**config.mk**
```make
export PLATFORM = ihp-sg13g2
export DESIGN_NAME = seven_seg_scan_driver
export DESIGN_NICKNAME = d
export VERILOG_FILES = /design/src/rtl/seven_seg_pkg.sv /design/src/rtl/seven_seg_glyph.sv /design/src/rtl/seven_seg_scan_driver.sv
export SDC_FILE = /design/constraint.sdc
export NUM_CORES = 1
export LEC_CHECK = 0
export BUFFER_PORTS_ARGS = -buffer_cell sg13g2_buf_2
export CAP_MARGIN = 0
export CORE_MARGIN = 20
export CORE_UTILIZATION = 45
export CTS_BUF_LIST = sg13g2_buf_8
export DETAILED_ROUTE_END_ITERATION = 16
export GPL_TIMING_DRIVEN = 0
export PLACE_DENSITY_LB_ADDON = 0.12
export SLEW_MARGIN = 20
export SYNTH_ARGS = -nofsm -noshare
export SYNTH_HDL_FRONTEND = slang
export SYNTH_SLANG_ARGS = --single-unit
```
**constraint.sdc**
```tcl
create_clock -name clk -period 1.44 [get_ports clk]
set_input_delay 0.144 -clock clk [delete_from_list [all_inputs] [get_ports clk]]
set_output_delay 0.144 -clock clk [all_outputs]
set_load 0.05 [all_outputs]
```
**src/rtl/seven_seg_pkg.sv**
```systemverilog
// Shared constants for the seven-segment scan driver:
// glyph table, segment bit positions and all-on/all-off helpers.
package seven_seg_pkg;

    localparam int SEG_A  = 0;
    localparam int SEG_B  = 1;
    localparam int SEG_C  = 2;
    localparam int SEG_D  = 3;
    localparam int SEG_E  = 4;
    localparam int SEG_F  = 5;
    localparam int SEG_G  = 6;
    localparam int SEG_DP = 7;

    // Active-high {g,f,e,d,c,b,a}, entry 0 at the right.
    localparam logic [15:0][6:0] GLYPH_TABLE = {
        7'h71, 7'h79, 7'h5E, 7'h39,
        7'h7C, 7'h77, 7'h6F, 7'h7F,
        7'h07, 7'h7D, 7'h6D, 7'h66,
        7'h4F, 7'h5B, 7'h06, 7'h3F
    };

    function automatic logic [7:0] seg_all_off(input bit active_low);
        return active_low ? 8'hFF : 8'h00;
    endfunction

    function automatic logic [7:0] seg_all_on(input bit active_low);
        return active_low ? 8'h00 : 8'hFF;
    endfunction

endpackage

```
**src/rtl/seven_seg_glyph.sv**
```systemverilog
// Hex nibble to active-high seven-segment pattern lookup.
// Bit order of the result is {g,f,e,d,c,b,a}.
module seven_seg_glyph
    import seven_seg_pkg::*;
(
    input  logic [3:0] nibble,
    output logic [6:0] glyph
);

    assign glyph = GLYPH_TABLE[nibble];

endmodule

```
**src/rtl/seven_seg_scan_driver.sv**
```systemverilog
// Time-multiplexed N-digit seven-segment scan driver with
// frame-synchronous update, blank guard and leading-zero blanking.
module seven_seg_scan_driver
    import seven_seg_pkg::*;
#(
    parameter int NUM_DIGITS     = 4,
    parameter int CLK_DIV        = 50000,
    parameter int BLANK_CYCLES   = 500,
    parameter bit SEG_ACTIVE_LOW = 1'b1,
    parameter bit DIG_ACTIVE_LOW = 1'b1
) (
    input  logic                    clk,
    input  logic                    rst_n,
    input  logic [4*NUM_DIGITS-1:0] data_in,
    input  logic [NUM_DIGITS-1:0]   dp_in,
    input  logic [NUM_DIGITS-1:0]   digit_en,
    input  logic                    load,
    input  logic                    lz_blank,
    output logic [7:0]              seg_out,
    output logic [NUM_DIGITS-1:0]   dig_sel,
    output logic                    frame_done
);

    localparam int DW    = 4 * NUM_DIGITS;
    localparam int CNT_W = $clog2(CLK_DIV);
    localparam int IDX_W = (NUM_DIGITS > 1) ? $clog2(NUM_DIGITS) : 1;

    localparam logic [CNT_W-1:0] CNT_LAST = CNT_W'(CLK_DIV - 1);
    localparam logic [IDX_W-1:0] IDX_LAST = IDX_W'(NUM_DIGITS - 1);

    localparam logic [NUM_DIGITS-1:0] DIG_OFF =
        DIG_ACTIVE_LOW ? {NUM_DIGITS{1'b1}} : {NUM_DIGITS{1'b0}};

    logic [CNT_W-1:0]      cnt;
    logic [IDX_W-1:0]      idx;

    logic [DW-1:0]         pend_data;
    logic [NUM_DIGITS-1:0] pend_dp;
    logic [NUM_DIGITS-1:0] pend_en;
    logic                  pend_valid;

    logic [DW-1:0]         disp_data;
    logic [NUM_DIGITS-1:0] disp_dp;
    logic [NUM_DIGITS-1:0] disp_en;
    logic                  lz_shadow;

    logic                  slot_end;
    logic                  frame_end;
    logic                  guard;

    logic [3:0]            sel_nibble;
    logic                  sel_dp;
    logic                  sel_blank;
    logic [NUM_DIGITS-1:0] blank;
    logic [NUM_DIGITS-1:0] dig_on;
    logic [6:0]            glyph;
    logic [7:0]            seg_lit;

    assign slot_end  = (cnt == CNT_LAST);
    assign frame_end = slot_end && (idx == IDX_LAST);

    if (BLANK_CYCLES > 0) begin : g_guard
        assign guard = (cnt < CNT_W'(BLANK_CYCLES));
    end else begin : g_no_guard
        assign guard = 1'b0;
    end

    always_ff @(posedge clk or negedge rst_n) begin
        if (!rst_n) begin
            cnt <= '0;
            idx <= '0;
        end else if (slot_end) begin
            cnt <= '0;
            idx <= (idx == IDX_LAST) ? '0 : idx + 1'b1;
        end else begin
            cnt <= cnt + 1'b1;
        end
    end

    // Display enables come out of reset set so a cleared display reads "0".
    always_ff @(posedge clk or negedge rst_n) begin
        if (!rst_n) begin
            pend_data  <= '0;
            pend_dp    <= '0;
            pend_en    <= '0;
            pend_valid <= 1'b0;
            disp_data  <= '0;
            disp_dp    <= '0;
            disp_en    <= '1;
            lz_shadow  <= 1'b0;
        end else if (frame_end) begin
            pend_valid <= 1'b0;
            if (load) begin
                disp_data <= data_in;
                disp_dp   <= dp_in;
                disp_en   <= digit_en;
                lz_shadow <= lz_blank;
            end else if (pend_valid) begin
                disp_data <= pend_data;
                disp_dp   <= pend_dp;
                disp_en   <= pend_en;
                lz_shadow <= lz_blank;
            end
        end else if (load) begin
            pend_data  <= data_in;
            pend_dp    <= dp_in;
            pend_en    <= digit_en;
            pend_valid <= 1'b1;
        end
    end

    // Walk from the top digit down so each digit knows if all above are zero.
    always_comb begin
        logic upper_zero;
        upper_zero = 1'b1;
        blank      = '0;
        for (int k = NUM_DIGITS - 1; k >= 0; k--) begin
            upper_zero = upper_zero && (disp_data[4*k +: 4] == 4'h0);
            blank[k]   = !disp_en[k] || (lz_shadow && upper_zero && (k != 0));
        end
    end

    always_comb begin
        sel_nibble = 4'h0;
        sel_dp     = 1'b0;
        sel_blank  = 1'b1;
        dig_on     = '0;
        for (int k = 0; k < NUM_DIGITS; k++) begin
            if (idx == IDX_W'(k)) begin
                sel_nibble = disp_data[4*k +: 4];
                sel_dp     = disp_dp[k];
                sel_blank  = blank[k];
                dig_on[k]  = 1'b1;
            end
        end
    end

    seven_seg_glyph u_glyph (
        .nibble (sel_nibble),
        .glyph  (glyph)
    );

    always_comb begin
        seg_lit = '0;
        if (!sel_blank) begin
            seg_lit[SEG_G:SEG_A] = glyph;
            seg_lit[SEG_DP]      = sel_dp;
        end
    end

    always_ff @(posedge clk or negedge rst_n) begin
        if (!rst_n) begin
            seg_out    <= seg_all_off(SEG_ACTIVE_LOW);
            dig_sel    <= DIG_OFF;
            frame_done <= 1'b0;
        end else begin
            frame_done <= frame_end;
            if (guard) begin
                seg_out <= seg_all_off(SEG_ACTIVE_LOW);
                dig_sel <= DIG_OFF;
            end else begin
                seg_out <= SEG_ACTIVE_LOW ? ~seg_lit : seg_lit;
                dig_sel <= DIG_ACTIVE_LOW ? ~dig_on : dig_on;
            end
        end
    end

endmodule

```
Word level (Yosys, flattened, before mapping)
Memory sizes are Yosys's and may differ from the RTL's.
Index checks and enable logic that the tools add are counted.
- output and inout bits: 13
- memories kept: 1
- ROM bits: 112
- register bits: 81
- bits of input ports: 28
- memory list (name ; depth ; bits a word ; read ports ; clocked after memory_dff ; write ports ; RTL line ; source):
    (name not given) ; 16 ; 7 ; 1 ; 0 ; 0 ; seven_seg_glyph.sv:10 ; assign glyph = GLYPH_TABLE[nibble];
- bitwise logic cells: 3
- equal/unequal tests: 4
- reductions and logical operators: 21
- magnitude comparators: 2
- $add $sub $neg: 2
- multiplexer cells: 32
- operators with widths (operator ; number):
    $mux W16 ; 3
    $mux W4 ; 9
    $add A16 B1 Y16 const B ; 1
    $eq A16 B16 Y1 const B ; 1
    $lt A16 B9 Y1 const B ; 1
    $mux W1 ; 16
    $mux W8 ; 2
    $logic_not A4 Y1 ; 3
    $not A8 Y8 ; 1
    $mux W7 ; 1
    $logic_and A1 B1 Y1 ; 6
    $lt A4 B5 Y1 const B ; 1
    $eq A2 B2 Y1 const B ; 2
    $logic_not A1 Y1 ; 4
    $not A4 Y4 ; 1
    $reduce_and A2 Y1 ; 2
    $reduce_bool A2 Y1 ; 2
    $logic_or A1 B1 Y1 ; 3
    $add A2 B1 Y2 const B ; 1
    $eq A2 B1 Y1 const B ; 1
    $logic_not A2 Y1 ; 1
    $mux W2 ; 1
    $not A1 Y1 ; 1

Longest topological paths before layout
Gate-level depths: netlist (run 1).
- word-level depth: 11
- depth in mapped cells: 8

Modules after synthesis
From an unflattened synthesis (run 1), not the netlist that was laid out.
- cells, all modules: 366
- area total of the unflattened synthesis: 7184.9 µm²
- by module, submodules not included (module ; times used ; area each (µm²) ; cells each):
    seven_seg_scan_driver ; 1 ; 6785.9 ; 332
    seven_seg_glyph ; 1 ; 399.0 ; 34

Worst setup path before layout (run 1)
No wires, ideal clock.
- kind: register to register
- start point: register cnt[0]
- end point: register pend_en[3]
- library setup time: 0.122 ns
- cell stages (with the launch flop): 8
- arrival: 1.151 ns
- period minus slack after synthesis: 1.272 ns
- slack: 0.168 ns
- cells stage by stage: dfrbpq_1 > nand4_1 > or4_1 > nor4_2 > nand2b_1 > buf_8 > buf_16 > mux2_1
- cells in the longest elaborated chain, start to end: 4
- RTL lines (element ; RTL line ; source):
    start, declared ; seven_seg_scan_driver.sv:34 ; logic [CNT_W-1:0] cnt;
    start signal, assigned ; seven_seg_scan_driver.sv:76 ; cnt <= cnt + 1'b1;
    $eq A16 B16 Y1 ; seven_seg_scan_driver.sv:59 ; assign slot_end = (cnt == CNT_LAST);
    $logic_and A1 B1 Y1 ; seven_seg_scan_driver.sv:60 ; assign frame_end = slot_end && (idx == IDX_LAST);
    named net frame_end ; seven_seg_scan_driver.sv:48 ; logic frame_end;
    $not A1 Y1 (no line) ; -- ;
    $reduce_and A2 Y1 (no line) ; -- ;
    end signal, assigned ; seven_seg_scan_driver.sv:107 ; pend_en <= digit_en;
    end, declared ; seven_seg_scan_driver.sv:39 ; logic [NUM_DIGITS-1:0] pend_en;
The timed path passes the listed nets, and every way through them passes these cells.
A chain may end at the register's enable or synchronous reset.

Worst setup path in the final report (run 1)
- start point: register idx[0]
- end point: register seg_out[0]
- cells in the longest elaborated chain, start to end: 10
- RTL lines (element ; RTL line ; source):
    start, declared ; seven_seg_scan_driver.sv:35 ; logic [IDX_W-1:0] idx;
    start signal, assigned ; seven_seg_scan_driver.sv:74 ; idx <= (idx == IDX_LAST) ? '0 : idx + 1'b1;
    $logic_not A2 Y1 ; seven_seg_scan_driver.sv:129 ; if (idx == IDX_W'(k)) begin
    $mux W4 (4 in series) ; seven_seg_scan_driver.sv:129 ;
    $mem_v2 Z16 W7 ; -- ;
    $mux W7 (implied by the code) ; seven_seg_glyph.sv:10 ;
    $mux W8 (*) ; seven_seg_scan_driver.sv:145 ; if (!sel_blank) begin
    $not A8 Y8 (*) ; seven_seg_scan_driver.sv:162 ; seg_out <= SEG_ACTIVE_LOW ? ~seg_lit : seg_lit;
    $mux W8 (*) ; seven_seg_scan_driver.sv:158 ; if (guard) begin
    end signal, assigned ; seven_seg_scan_driver.sv:153 ; seg_out <= seg_all_off(SEG_ACTIVE_LOW);
    end signal, assigned ; seven_seg_scan_driver.sv:159 ; seg_out <= seg_all_off(SEG_ACTIVE_LOW);
    end signal, assigned ; seven_seg_scan_driver.sv:162 ;
    end, declared ; seven_seg_scan_driver.sv:19 ; output logic [7:0] seg_out,
Every way passes the cells marked *; elsewhere a longest branch is shown, timed or not. The select of a mux whose other input is x is not followed.

==> metrics, run 1 <==
ant diodes=0; Post-Syn Area per Cell=19.8 µm²; main combinational cell family by area after synthesis=simple AND/OR/NAND/NOR gates; largest area contributor in the netlist=dfrbpq_1; CTS Root Cell=buf_8; Synth area leaders=dfrbpq_1, mux2_1, nand2_1; final WL=11.4 mm; DR vias=2,717; Max stage delay on crit path=260 ps; synthesis-to-layout area growth=18.7%; Flop pwr share=64.5%; Detailed Place HPWL=8.50 mm; die width=164 µm; CTS tree=built; final cell count without fillers=465; worst-margin pin slew=381 ps; Post-layout nets=480; Fin Hold WS=118 ps; Metal3 WL=5.29 mm; crit share post-route=95.7%; max layer used=Metal4; layout cell share with drive strength beyond 1=17.6%; Peak Freq=0.726 GHz; DRC violations left=0; drt pass-1 iters=4; simple-gate area share of the yosys netlist=15.9%; failing checks=max-fanout violations; status=finished, violations left; CP endpoint kind=register; DR vias/cell=5.84; Core Box Area=0.0150 mm²; vias in the first global route=2,952; Ports=41; share of the synthesized area in the top cell type=57.1%; slowest CP cell=mux4_1; Tap Cells=0; Max Buffers Root-to-Sink=2; register area share after synthesis=57.1%; worst-path cell chain=buf_2 > buf_4 > mux4_1 > buf_2 > buf_2 > nand2b_1 > mux2_1 > nor3_1; fin. max-slew vios=0; initial antenna violation count=0; Comb power frac=4.7%; area share of xor/xnor cells in the synthesized design=3.34%; endpoint of the worst hold path=pend_en[1]$_DFFE_PN0P_; worst reg2reg endpoint=seg_out[0]$_DFF_PN1_; Syn Inst Count=352; Int Power=0.00411 W; startpoint types=register; DRT antenna net count=0; post-synthesis compound-gate area fraction=7.20%; fin util=55.1%; worst hold-check path type=input port to register; RSZ-0062 raised after global routing=yes; slew margin rel.=84.8%; total power=0.00481 W; hold path start=digit_en[1]; standard-cell rows=32; largest net degree at the start of global routing=17; die area=0.0270 mm²; mux cell area share after synthesis=11.4%; die height=164 µm; gpl congestion=0.487; global-route wire length before repair=18.4 mm; max-fanout violation count=1; placed insts=422; clock buffer count from CTS=17; CP Class=register to register; final hold vios=0; IR drop worst, VDD=16.3 mV; WL/cell=24.6 µm; Post-Syn Area=0.00695 mm²; Yosys warning total=1; required time of the worst setup path=1530 ps; worst clock skew=4.76 ps; cell depth of the worst flop-to-flop path=8; Synth cell types=29; Metal2 WL=6.10 mm; Metal4 wire len=44 µm; worst skew pair latency=220 ps; CP max FO=8; clock power share=30.8%; R2R setup slack=60 ps; register bit total from synthesis=81; # setup viols final=0; H-tree Lvls=4; Psw=0.000707 W; worst hold path stage count=2; GRT Residual Overflow=0; FF-to-FF Start=idx[0]$_DFFE_PN0P_; most frequent CP cell=buf_2; Synth top cells by count=dfrbpq_1, nand2_1, mux2_1; Lkg Pwr=469 nW; Final min period=1380 ps; clk sinks=81; port bufs=39; PD cells=584 mW/mm²; Worst EP arrival=1470 ps; Post-Syn Nets=380; switching share of power=14.7%; Worst-path clk slew=30 ps; GRT Total Usage=6.06%; MaxCap Viol Count=0; Initial Util=46.4%; most common cell in the synthesized netlist=dfrbpq_1; Starting DRT DRC Count=136; Main synth FF type=dfrbpq_1
-- power by group through the flow --
stage | registers [W] | logic (W) | clock network, W
2_1_floorplan | 0.00313 | 0.000123 | 0
5_1_grt | 0.00311 | 0.000247 | 0.00160
3_3_place_gp | 0.00313 | 0.000200 | 0
3_5_place_dp | 0.00313 | 0.000214 | 0
4_1_cts | 0.00311 | 0.000218 | 0.00152
6_report | 0.00311 | 0.000224 | 0.00148
-- through the flow --
stage	cell area [µm²]	TNS (ps)	setup WS (ps)
floorplan	6950	0	168
global placement	7310	-168	-15.8
detailed placement	7530	-6610	-291
CTS	8100	0	1.44
global route	8250	-0.239	-0.239
finish	8250	0	61.9
-- layout by cell type (no fill, tap or decap), drive strengths merged --
cell / instances
nand2: 38
nor2: 20
nand3: 6
xnor2: 13
or2: 2
xor2: 3
and4: 2
or4: 2
a221oi: 2
buf: 117
mux4: 6
o21ai: 30
a21oi: 22
nand4: 2
and2: 3
nor4: 6
nand2b: 7
and3: 1
mux2: 31
nor2b: 26
or3: 1
nand3b: 2
inv: 33
dfrbpq: 81
nor3: 9
-- repair_timing --
item | CTS | global route
pin swaps | 4 | 8
setup buffers | 5 | 6
hold buffers | 0 | 0
setup endpoints to repair | 35 | 35
gates resized for setup | 16 | 12
-- cell families after synthesis --
family | Yosys count
mux | 37
simple gates | 127
buf+inv | 37
compound gates | 54
xor+xnor | 16
flops | 81
-- worst max-delay path: cells and delay by family, from the launching register on --
kind / cells / cell delay, ps
DFF: 1 / 220
and+or+nand+nor: 2 / 150
muxes: 2 / 420
buffers and inverters: 4 / 440
-- layout make-up --
type                            count  area, µm²
Sequential cell                    81       3980
Multi-Input combinational cell    234       2640
Inverter                           18       98.0
Clock buffer                       17        401
Timing Repair Buffer               81        777
Fill cell                         822       6730
Buffer                             19        270
Clock inverter                     15       81.6
-- flip-flops by register name (all words and copies together) (netlist names), 8 cells and up --
signal / count
cnt: 16
disp_data: 16
pend_data: 16
seg_out: 8
-- worst max-delay path by stage --
stage | startpoint | end | slack, ps | cells past startpoint
2_1_floorplan | cnt[0]$_DFF_PN0_ | pend_en[3]$_DFFE_PN0P_ | 170 | 7
3_3_place_gp | cnt[0]$_DFF_PN0_ | pend_dp[1]$_DFFE_PN0P_ | -20 | 7
3_5_place_dp | cnt[0]$_DFF_PN0_ | pend_dp[2]$_DFFE_PN0P_ | -290 | 8
4_1_cts | idx[1]$_DFFE_PN0P_ | seg_out[0]$_DFF_PN1_ | 1 | 8
5_1_grt | cnt[0]$_DFF_PN0_ | disp_data[11]$_DFFE_PN0P_ | -0.2 | 9
6_report | idx[0]$_DFFE_PN0P_ | seg_out[0]$_DFF_PN1_ | 60 | 8
-- metal layers --
layer	track usage, %	vias up
Metal5	0	-
Metal4	0	0
Metal3	9.86	18
Metal2	15.0	1210
Metal1	-	1489
No activity file was read; power rests on OpenSTA's default activity.
==> run 2, diff against run 1 <==
- CELL_PAD_IN_SITES_DETAIL_PLACEMENT: default -> 2
- CELL_PAD_IN_SITES_GLOBAL_PLACEMENT: default -> 2
- CORE_UTILIZATION: 45 -> 42
- SYNTH_HIERARCHICAL: default -> 1
==> metrics, run 2 <==
status=finished, violations left; failing checks=max-fanout violations; Final min period=1400 ps (+21.2 ps); WL/cell=29.1 µm (+18%); GR Util Metal3=9.97% (+0.11 points); die height=171 µm (+4.0%); DR vias=2,964 (+9.1%); Post-layout nets=514 (+7.1%); Starting DRT DRC Count=114 (-16%); Main synth FF type=dfrbpq_1; main combinational cell family by area after synthesis=simple AND/OR/NAND/NOR gates; clk sinks=81 (unchanged); Post-Syn Nets=394 (+3.7%); Initial Util=44.1% (-2.3 points); slowest CP cell=dfrbpq_2; area share of xor/xnor cells in the synthesized design=3.43% (+0.094 points); Lkg Pwr=519 nW (+11%); share of the synthesized area in the top cell type=55.2% (-1.8 points); final cell count without fillers=499 (+7.3%); RSZ-0062 raised after global routing=yes; Post-Syn Area=0.00719 mm² (+3.3%); Metal4 usage=0% (unchanged); Post-Syn Area per Cell=19.6 µm² (-0.61%); Peak Freq=0.715 GHz (-1.5%); Worst EP arrival=1500 ps (+30 ps); worst clock skew=5.03 ps (+0.269 ps); final WL=14.5 mm (+27%); register area share after synthesis=55.2% (-1.8 points); H-tree Lvls=4 (unchanged); setup slack after placement=-374 ps (-83.7 ps); Metal2 usage=17.7% (+2.8 points); MaxCap Viol Count=0 (unchanged); global-route wire length before repair=21.8 mm (+19%); Ports=41 (unchanged); drt pass-1 iters=4 (unchanged); die width=171 µm (+4.0%); final hold vios=0 (unchanged); CTS Root Cell=buf_8; worst-margin pin slew=261 ps (-120 ps); CP endpoint kind=register; initial antenna violation count=0 (unchanged); CTS tree=built; placed insts=437 (+3.6%); CP max FO=8 (unchanged); Synth area leaders=dfrbpq_1, mux2_1, o21ai_1; IR drop worst, VDD=5.09 mV (-69%); fin. max-slew vios=0 (unchanged); port bufs=39 (unchanged); worst-path cell chain=and4_2 > nand4_1 > nor4_2 > nand2b_2 > buf_8 > buf_16 > buf_16 > mux2_1; Core Box Area=0.0163 mm² (+8.7%); most frequent CP cell=buf_16; worst hold-check path type=input port to register; Largest regs=cnt x16, disp_data x16, pend_data x16; # setup viols final=0 (unchanged); Yosys warning total=4 (+3); Worst Path Buf+Inv=3 (-1); clock buffer count from CTS=17 (unchanged); most used routing layer=Metal2; most common cell in the synthesized netlist=dfrbpq_1; DRT antenna net count=0 (unchanged); startpoint types=register; layout cell share with drive strength beyond 1=21.0% (+3.4 points); Metal3 WL=5.75 mm (+8.7%); final instance area=0.00879 mm² (+6.6%); GRT Total Usage=6.69% (+0.63 points); Synth cell types=34 (+17%); PD cells=553 mW/mm² (-5.3%); Fin Hold WS=120 ps (+1.91 ps); required time of the worst setup path=1550 ps (+20 ps); post-cts hold buffer count=0 (unchanged); die area=0.0292 mm² (+8.1%); Detailed Place HPWL=10.5 mm (+24%); Final WS setup=40.7 ps (-21.2 ps); ant diodes=0 (unchanged); post-synthesis compound-gate area fraction=8.00% (+0.80 points); CP Class=register to register; mux cell area share after synthesis=10.2% (-1.2 points); DR vias/cell=5.94 (+1.7%); slew margin rel.=89.6% (+4.8 points); GRT Residual Overflow=0 (unchanged); DRC violations left=0 (unchanged); Max stage delay on crit path=210 ps (-50 ps); largest net degree at the start of global routing=17 (unchanged); standard-cell rows=33 (+3.1%); Tap Cells=0 (unchanged); commonest non-fill, non-tap cells in the layout=dfrbpq_1, buf_1, buf_2; Synth top cells by count=dfrbpq_1, nand2_1, mux2_1, o21ai_1, a21oi_1; Metal4 wire len=126 µm (+190%); largest area contributor in the netlist=dfrbpq_1; worst skew pair latency=230 ps (about the same); crit share post-route=97.2% (+1.5 points); total power=0.00486 W (+0.92%); synthesis-to-layout area growth=22.3%; vias in the first global route=3,281 (+11%); Cell Area, Placed=0.00777 mm² (+3.2%); Max Buffers Root-to-Sink=2 (unchanged); simple-gate area share of the yosys netlist=16.7% (+0.77 points); commonest non-fill, non-tap cell in the layout=dfrbpq_1; Metal2 WL=8.66 mm (+42%); max-fanout violation count=1 (unchanged); delay-heaviest family, CP=simple AND/OR/NAND/NOR gates; Syn Inst Count=366 (+4.0%); register bit total from synthesis=81 (unchanged); gpl congestion=0.483 (-0.76%); Worst-path clk slew=30 ps (about the same)
[run 2: cell count changes after synthesis, sizes merged, moves of 2 or more]
cell and change:
xnor2 +2, and2 +8, a21oi +2, nand2 -3, inv +2, a22oi +4, nor2b -3, or2 -2
nand4 +5, buf +2, nand3 +3, nor3 -4
[run 2: cell families (layout without fill, tap and decap cells)]
group                  after synthesis  after routing
multiplexers                        35             35
AND/OR/NAND/NOR                    131            131
XOR/XNOR                            17             17
AO/OA/AOI/OAI                       61             61
buffers and inverters               41            174
flip-flops                          81             81
[run 2: final timing paths]
| check | start | end | slack [ps] | depth (start not counted) |
|---|---|---|---|---|
| worst max-delay path | cnt[2]$_DFF_PN0_ | pend_data[3]$_DFFE_PN0P_ | 40 | 8 |
| worst min-delay path | data_in[11] | pend_data[11]$_DFFE_PN0P_ | 120 | 2 |
| worst max register to register | cnt[2]$_DFF_PN0_ | pend_data[3]$_DFFE_PN0P_ | 40 | 8 |
| worst min register to register | disp_data[3]$_DFFE_PN0P_ | disp_data[3]$_DFFE_PN0P_ | 290 | 2 |
| max in group asynchronous | rst_n | disp_data[4]$_DFFE_PN0P_ | 510 | 4 |
| min in group asynchronous | rst_n | cnt[13]$_DFF_PN0_ | 270 | 2 |
[run 2: power breakdown]
part           switching, W  internal [W]  total (W)
sequential        0.0000200       0.00309    0.00311
clock              0.000630      0.000891    0.00152
combinational      0.000102      0.000128   0.000230
[run 2: timing repair]
action / CTS / global route
setup buffers: 7 / 27
setup endpoints to repair: 48 / 44
pin swaps: 6 / 15
gates resized for setup: 26 / 28
[run 2: layer usage]
| layer | part of all wire (%) | up-vias |
|---|---|---|
| Metal5 | 0 | - |
| Metal2 | 60 | 1365 |
| Metal4 | 0.87 | 0 |
| Metal1 | - | 1580 |
| Metal3 | 40 | 19 |
[run 2: final cells by class]
cell class / instances / area (µm²)
Fill cell: 977 / 7500
Sequential cell: 81 / 3980
Multi-Input combinational cell: 244 / 2770
Timing Repair Buffer: 105 / 1080
Clock buffer: 17 / 401
Buffer: 17 / 361
Inverter: 20 / 111
Clock inverter: 15 / 81.6
[run 2: worst reg2reg max path: stages (launching register included)]
cell and delay, ps:
dfrbpq_2 210, and4_2 200, nand4_1 120, nor4_2 210
nand2b_2 150, buf_8 100, buf_16 70, buf_16 70
mux2_1 160
[run 2: stage by stage]
stage	setup TNS (ps)	utilization, %
final	0	54.0
after floorplan	0	-
after detailed placement	-10160	47.7
after global placement	-93.9	46.3
after CTS	0	51.6
after global routing	-975	54.0
==> run 3, diff against run 2 <==
- SETUP_SLACK_MARGIN: default -> 0.3
==> metrics, run 3 (same netlist as run 2, synthesis figures left out) <==
max-fanout violation count=1 (unchanged); Max stage delay on crit path=170 ps (-40 ps); Ports=41 (unchanged); die width=171 µm (unchanged); ant diodes=0 (unchanged); switching share of power=16.2% (+0.77 points); fin. max-slew vios=0 (unchanged); largest net degree at the start of global routing=17 (unchanged); CTS tree=built; fin util=59.5% (+5.5 points); crit share post-route=102% (+4.6 points); Worst Setup EP=cnt[15]$_DFF_PN0_; clock buffer count from CTS=17 (unchanged); Peak Freq=0.682 GHz (-4.5%); Largest regs=cnt x16, disp_data x16, pend_data x16; Final min period=1470 ps (+66.4 ps); IR drop worst, VDD=6.21 mV (+22%); Worst-path clk slew=30 ps (about the same); PD cells=506 mW/mm² (-8.4%); Psw=0.000796 W (+5.9%); CP Class=register to register; final hold vios=0 (unchanged); port bufs=39 (unchanged); Tap Cells=0 (unchanged); synthesis-to-layout area growth=34.8%; worst-path cell chain=buf_2 > buf_1 > buf_1 > buf_1 > buf_1 > buf_1 > buf_1 > buf_1 > buf_1 > buf_2 > nand4_1 > nor2_1 > nand3_1 > nand3b_1 > o21ai_1; most frequent CP cell=buf_1; CP endpoint kind=register; layout cell share with drive strength beyond 1=29.1% (+8.1 points); DR vias/cell=6.46 (+8.8%); setup TNS=-46.2 ps (-46.2 ps); Comb power frac=4.8% (about the same); # setup viols final=3 (+3); slew margin rel.=89.2% (-0.38 points); Metal3 WL=6.92 mm (+20%); failing checks=max-fanout violations, negative setup slack; worst skew pair latency=230 ps (about the same); gpl congestion=0.490 (+1.4%); commonest non-fill, non-tap cell in the layout=dfrbpq_1; Flop pwr share=63.4% (-0.6 points); Metal2 WL=11.3 mm (+31%); die height=171 µm (unchanged); drt pass-1 iters=4 (unchanged); Max Buffers Root-to-Sink=2 (unchanged); DRT antenna net count=0 (unchanged); vias in the first global route=3,584 (+9.2%); Detailed Place HPWL=10.3 mm (-2.0%); MaxCap Viol Count=0 (unchanged); post-cts hold buffer count=0 (unchanged); worst hold path stage count=2 (unchanged); Filler Cell Count=922 (-5.6%); DRC violations left=0 (unchanged); clk sinks=81 (unchanged); H-tree Lvls=4 (unchanged); Lkg Pwr=485 nW (-6.6%); clock power share=31.8% (+0.5 points); WL/cell=35.2 µm (+21%); GRT Total Usage=8.26% (+1.6 points); Worst EP arrival=1570 ps (+70 ps); worst hold-check path type=input port to register; global-route wire length before repair=26.5 mm (+22%); slowest CP cell=dfrbpq_1; status=finished, violations left; CP startpoint=cnt[9]$_DFF_PN0_; Int Power=0.00411 W (about the same); final WL=18.6 mm (+28%); Final WS setup=-25.7 ps (-66.4 ps); cell depth of the worst flop-to-flop path=15 (+7); worst reg2reg endpoint=cnt[15]$_DFF_PN0_; DR vias=3,419 (+15%); initial antenna violation count=0 (unchanged); RSZ-0062 raised after global routing=yes; Metal4 wire len=333 µm (+160%); CP max FO=2 (-6); R2R setup slack=-30 ps (-70 ps); CTS Root Cell=buf_8; FF-to-FF Start=cnt[9]$_DFF_PN0_; required time of the worst setup path=1550 ps (about the same); Starting DRT DRC Count=163 (+43%); standard-cell rows=33 (unchanged); startpoint types=register; Core Box Area=0.0163 mm² (unchanged); GRT Residual Overflow=0 (unchanged); worst clock skew=4.58 ps (-0.456 ps); worst-margin pin slew=270 ps (+9.55 ps); die area=0.0292 mm² (unchanged); Post-layout nets=544 (+5.8%); commonest non-fill, non-tap cells in the layout=dfrbpq_1, buf_1, buf_2; Initial Util=44.1% (unchanged)
run 3: cell count changes in the layout (fill, tap and decap cells not counted), moves of 2 or more:
| cell | delta |
|---|---|
| nand2_1 | -9 |
| buf_1 | +2 |
| nand2_2 | +9 |
| nor2_1 | -6 |
| buf_16 | +11 |
| nor2_2 | +6 |
| dfrbpq_2 | +3 |
| nor2b_1 | -3 |
| buf_2 | +8 |
| buf_8 | +10 |
| nor2b_2 | +3 |
| dfrbpq_1 | -3 |
run 3: per-layer routing:
metal | vias up | share of wire, % | track usage, %
Metal2 | 1700 | 61 | 23.1
Metal4 | 2 | 1.8 | 0
Metal3 | 69 | 37 | 11.4
Metal5 | - | 0.032 | 0
Metal1 | 1648 | - | -
run 3: worst min path at each step:
stage	slack, ps	from	end
global placement	270	cnt[0]$_DFF_PN0_	cnt[0]$_DFF_PN0_
CTS	110	data_in[15]	pend_data[15]$_DFFE_PN0P_
floorplan	240	rst_n	cnt[10]$_DFF_PN0_
global route	90	data_in[5]	pend_data[5]$_DFFE_PN0P_
detailed placement	270	cnt[0]$_DFF_PN0_	cnt[0]$_DFF_PN0_
finish	110	data_in[5]	pend_data[5]$_DFFE_PN0P_
run 3: cell type report:
cell class / count / area, µm² / area share [%]
inverters: 20 / 122 / 1.26
plain buffers: 21 / 539 / 5.56
multi-input cells: 244 / 2840 / 29.3
flip-flops and latches: 81 / 3990 / 41.2
clock buffers: 17 / 401 / 4.14
repair buffers: 131 / 1710 / 17.7
clock inverters: 15 / 81.6 / 0.843
run 3: per-stage QoR:
step,std cells,total power [W],hold WS [ps],cell area (µm²),worst slack [ps]
after detailed placement,437,0.00335,273,7790,-326
after global placement,405,0.00333,271,7560,29.5
after global routing,529,0.00505,93.6,9690,-125
after CTS,506,0.00489,105,9320,60.4
after floorplan,366,0.00325,241,7210,260
final,529,0.00490,112,9690,-25.7
run 3: worst max-delay path: cells and delay by family (launching register included):
| kind | cells | cell delay (ps) |
|---|---|---|
| buffers and inverters | 10 | 750 |
| flip-flops | 1 | 170 |
| AO/OA/AOI/OAI | 1 | 60 |
| AND/OR/NAND/NOR | 4 | 360 |
run 3: power groups by stage:
stage / Combinational, W / Clock [W] / Sequential (W)
final: 0.000236 / 0.00156 / 0.00311
after global routing: 0.000256 / 0.00168 / 0.00311
after CTS: 0.000232 / 0.00155 / 0.00311
after detailed placement: 0.000219 / 0 / 0.00313
after global placement: 0.000199 / 0 / 0.00314
after floorplan: 0.000123 / 0 / 0.00313
run 3: repair_timing:
action,in CTS,in global routing
gates resized for setup,91,32
setup buffers,37,23
endpoints found under the setup margin,69,76
pin swaps,43,18
gates cloned,0,0
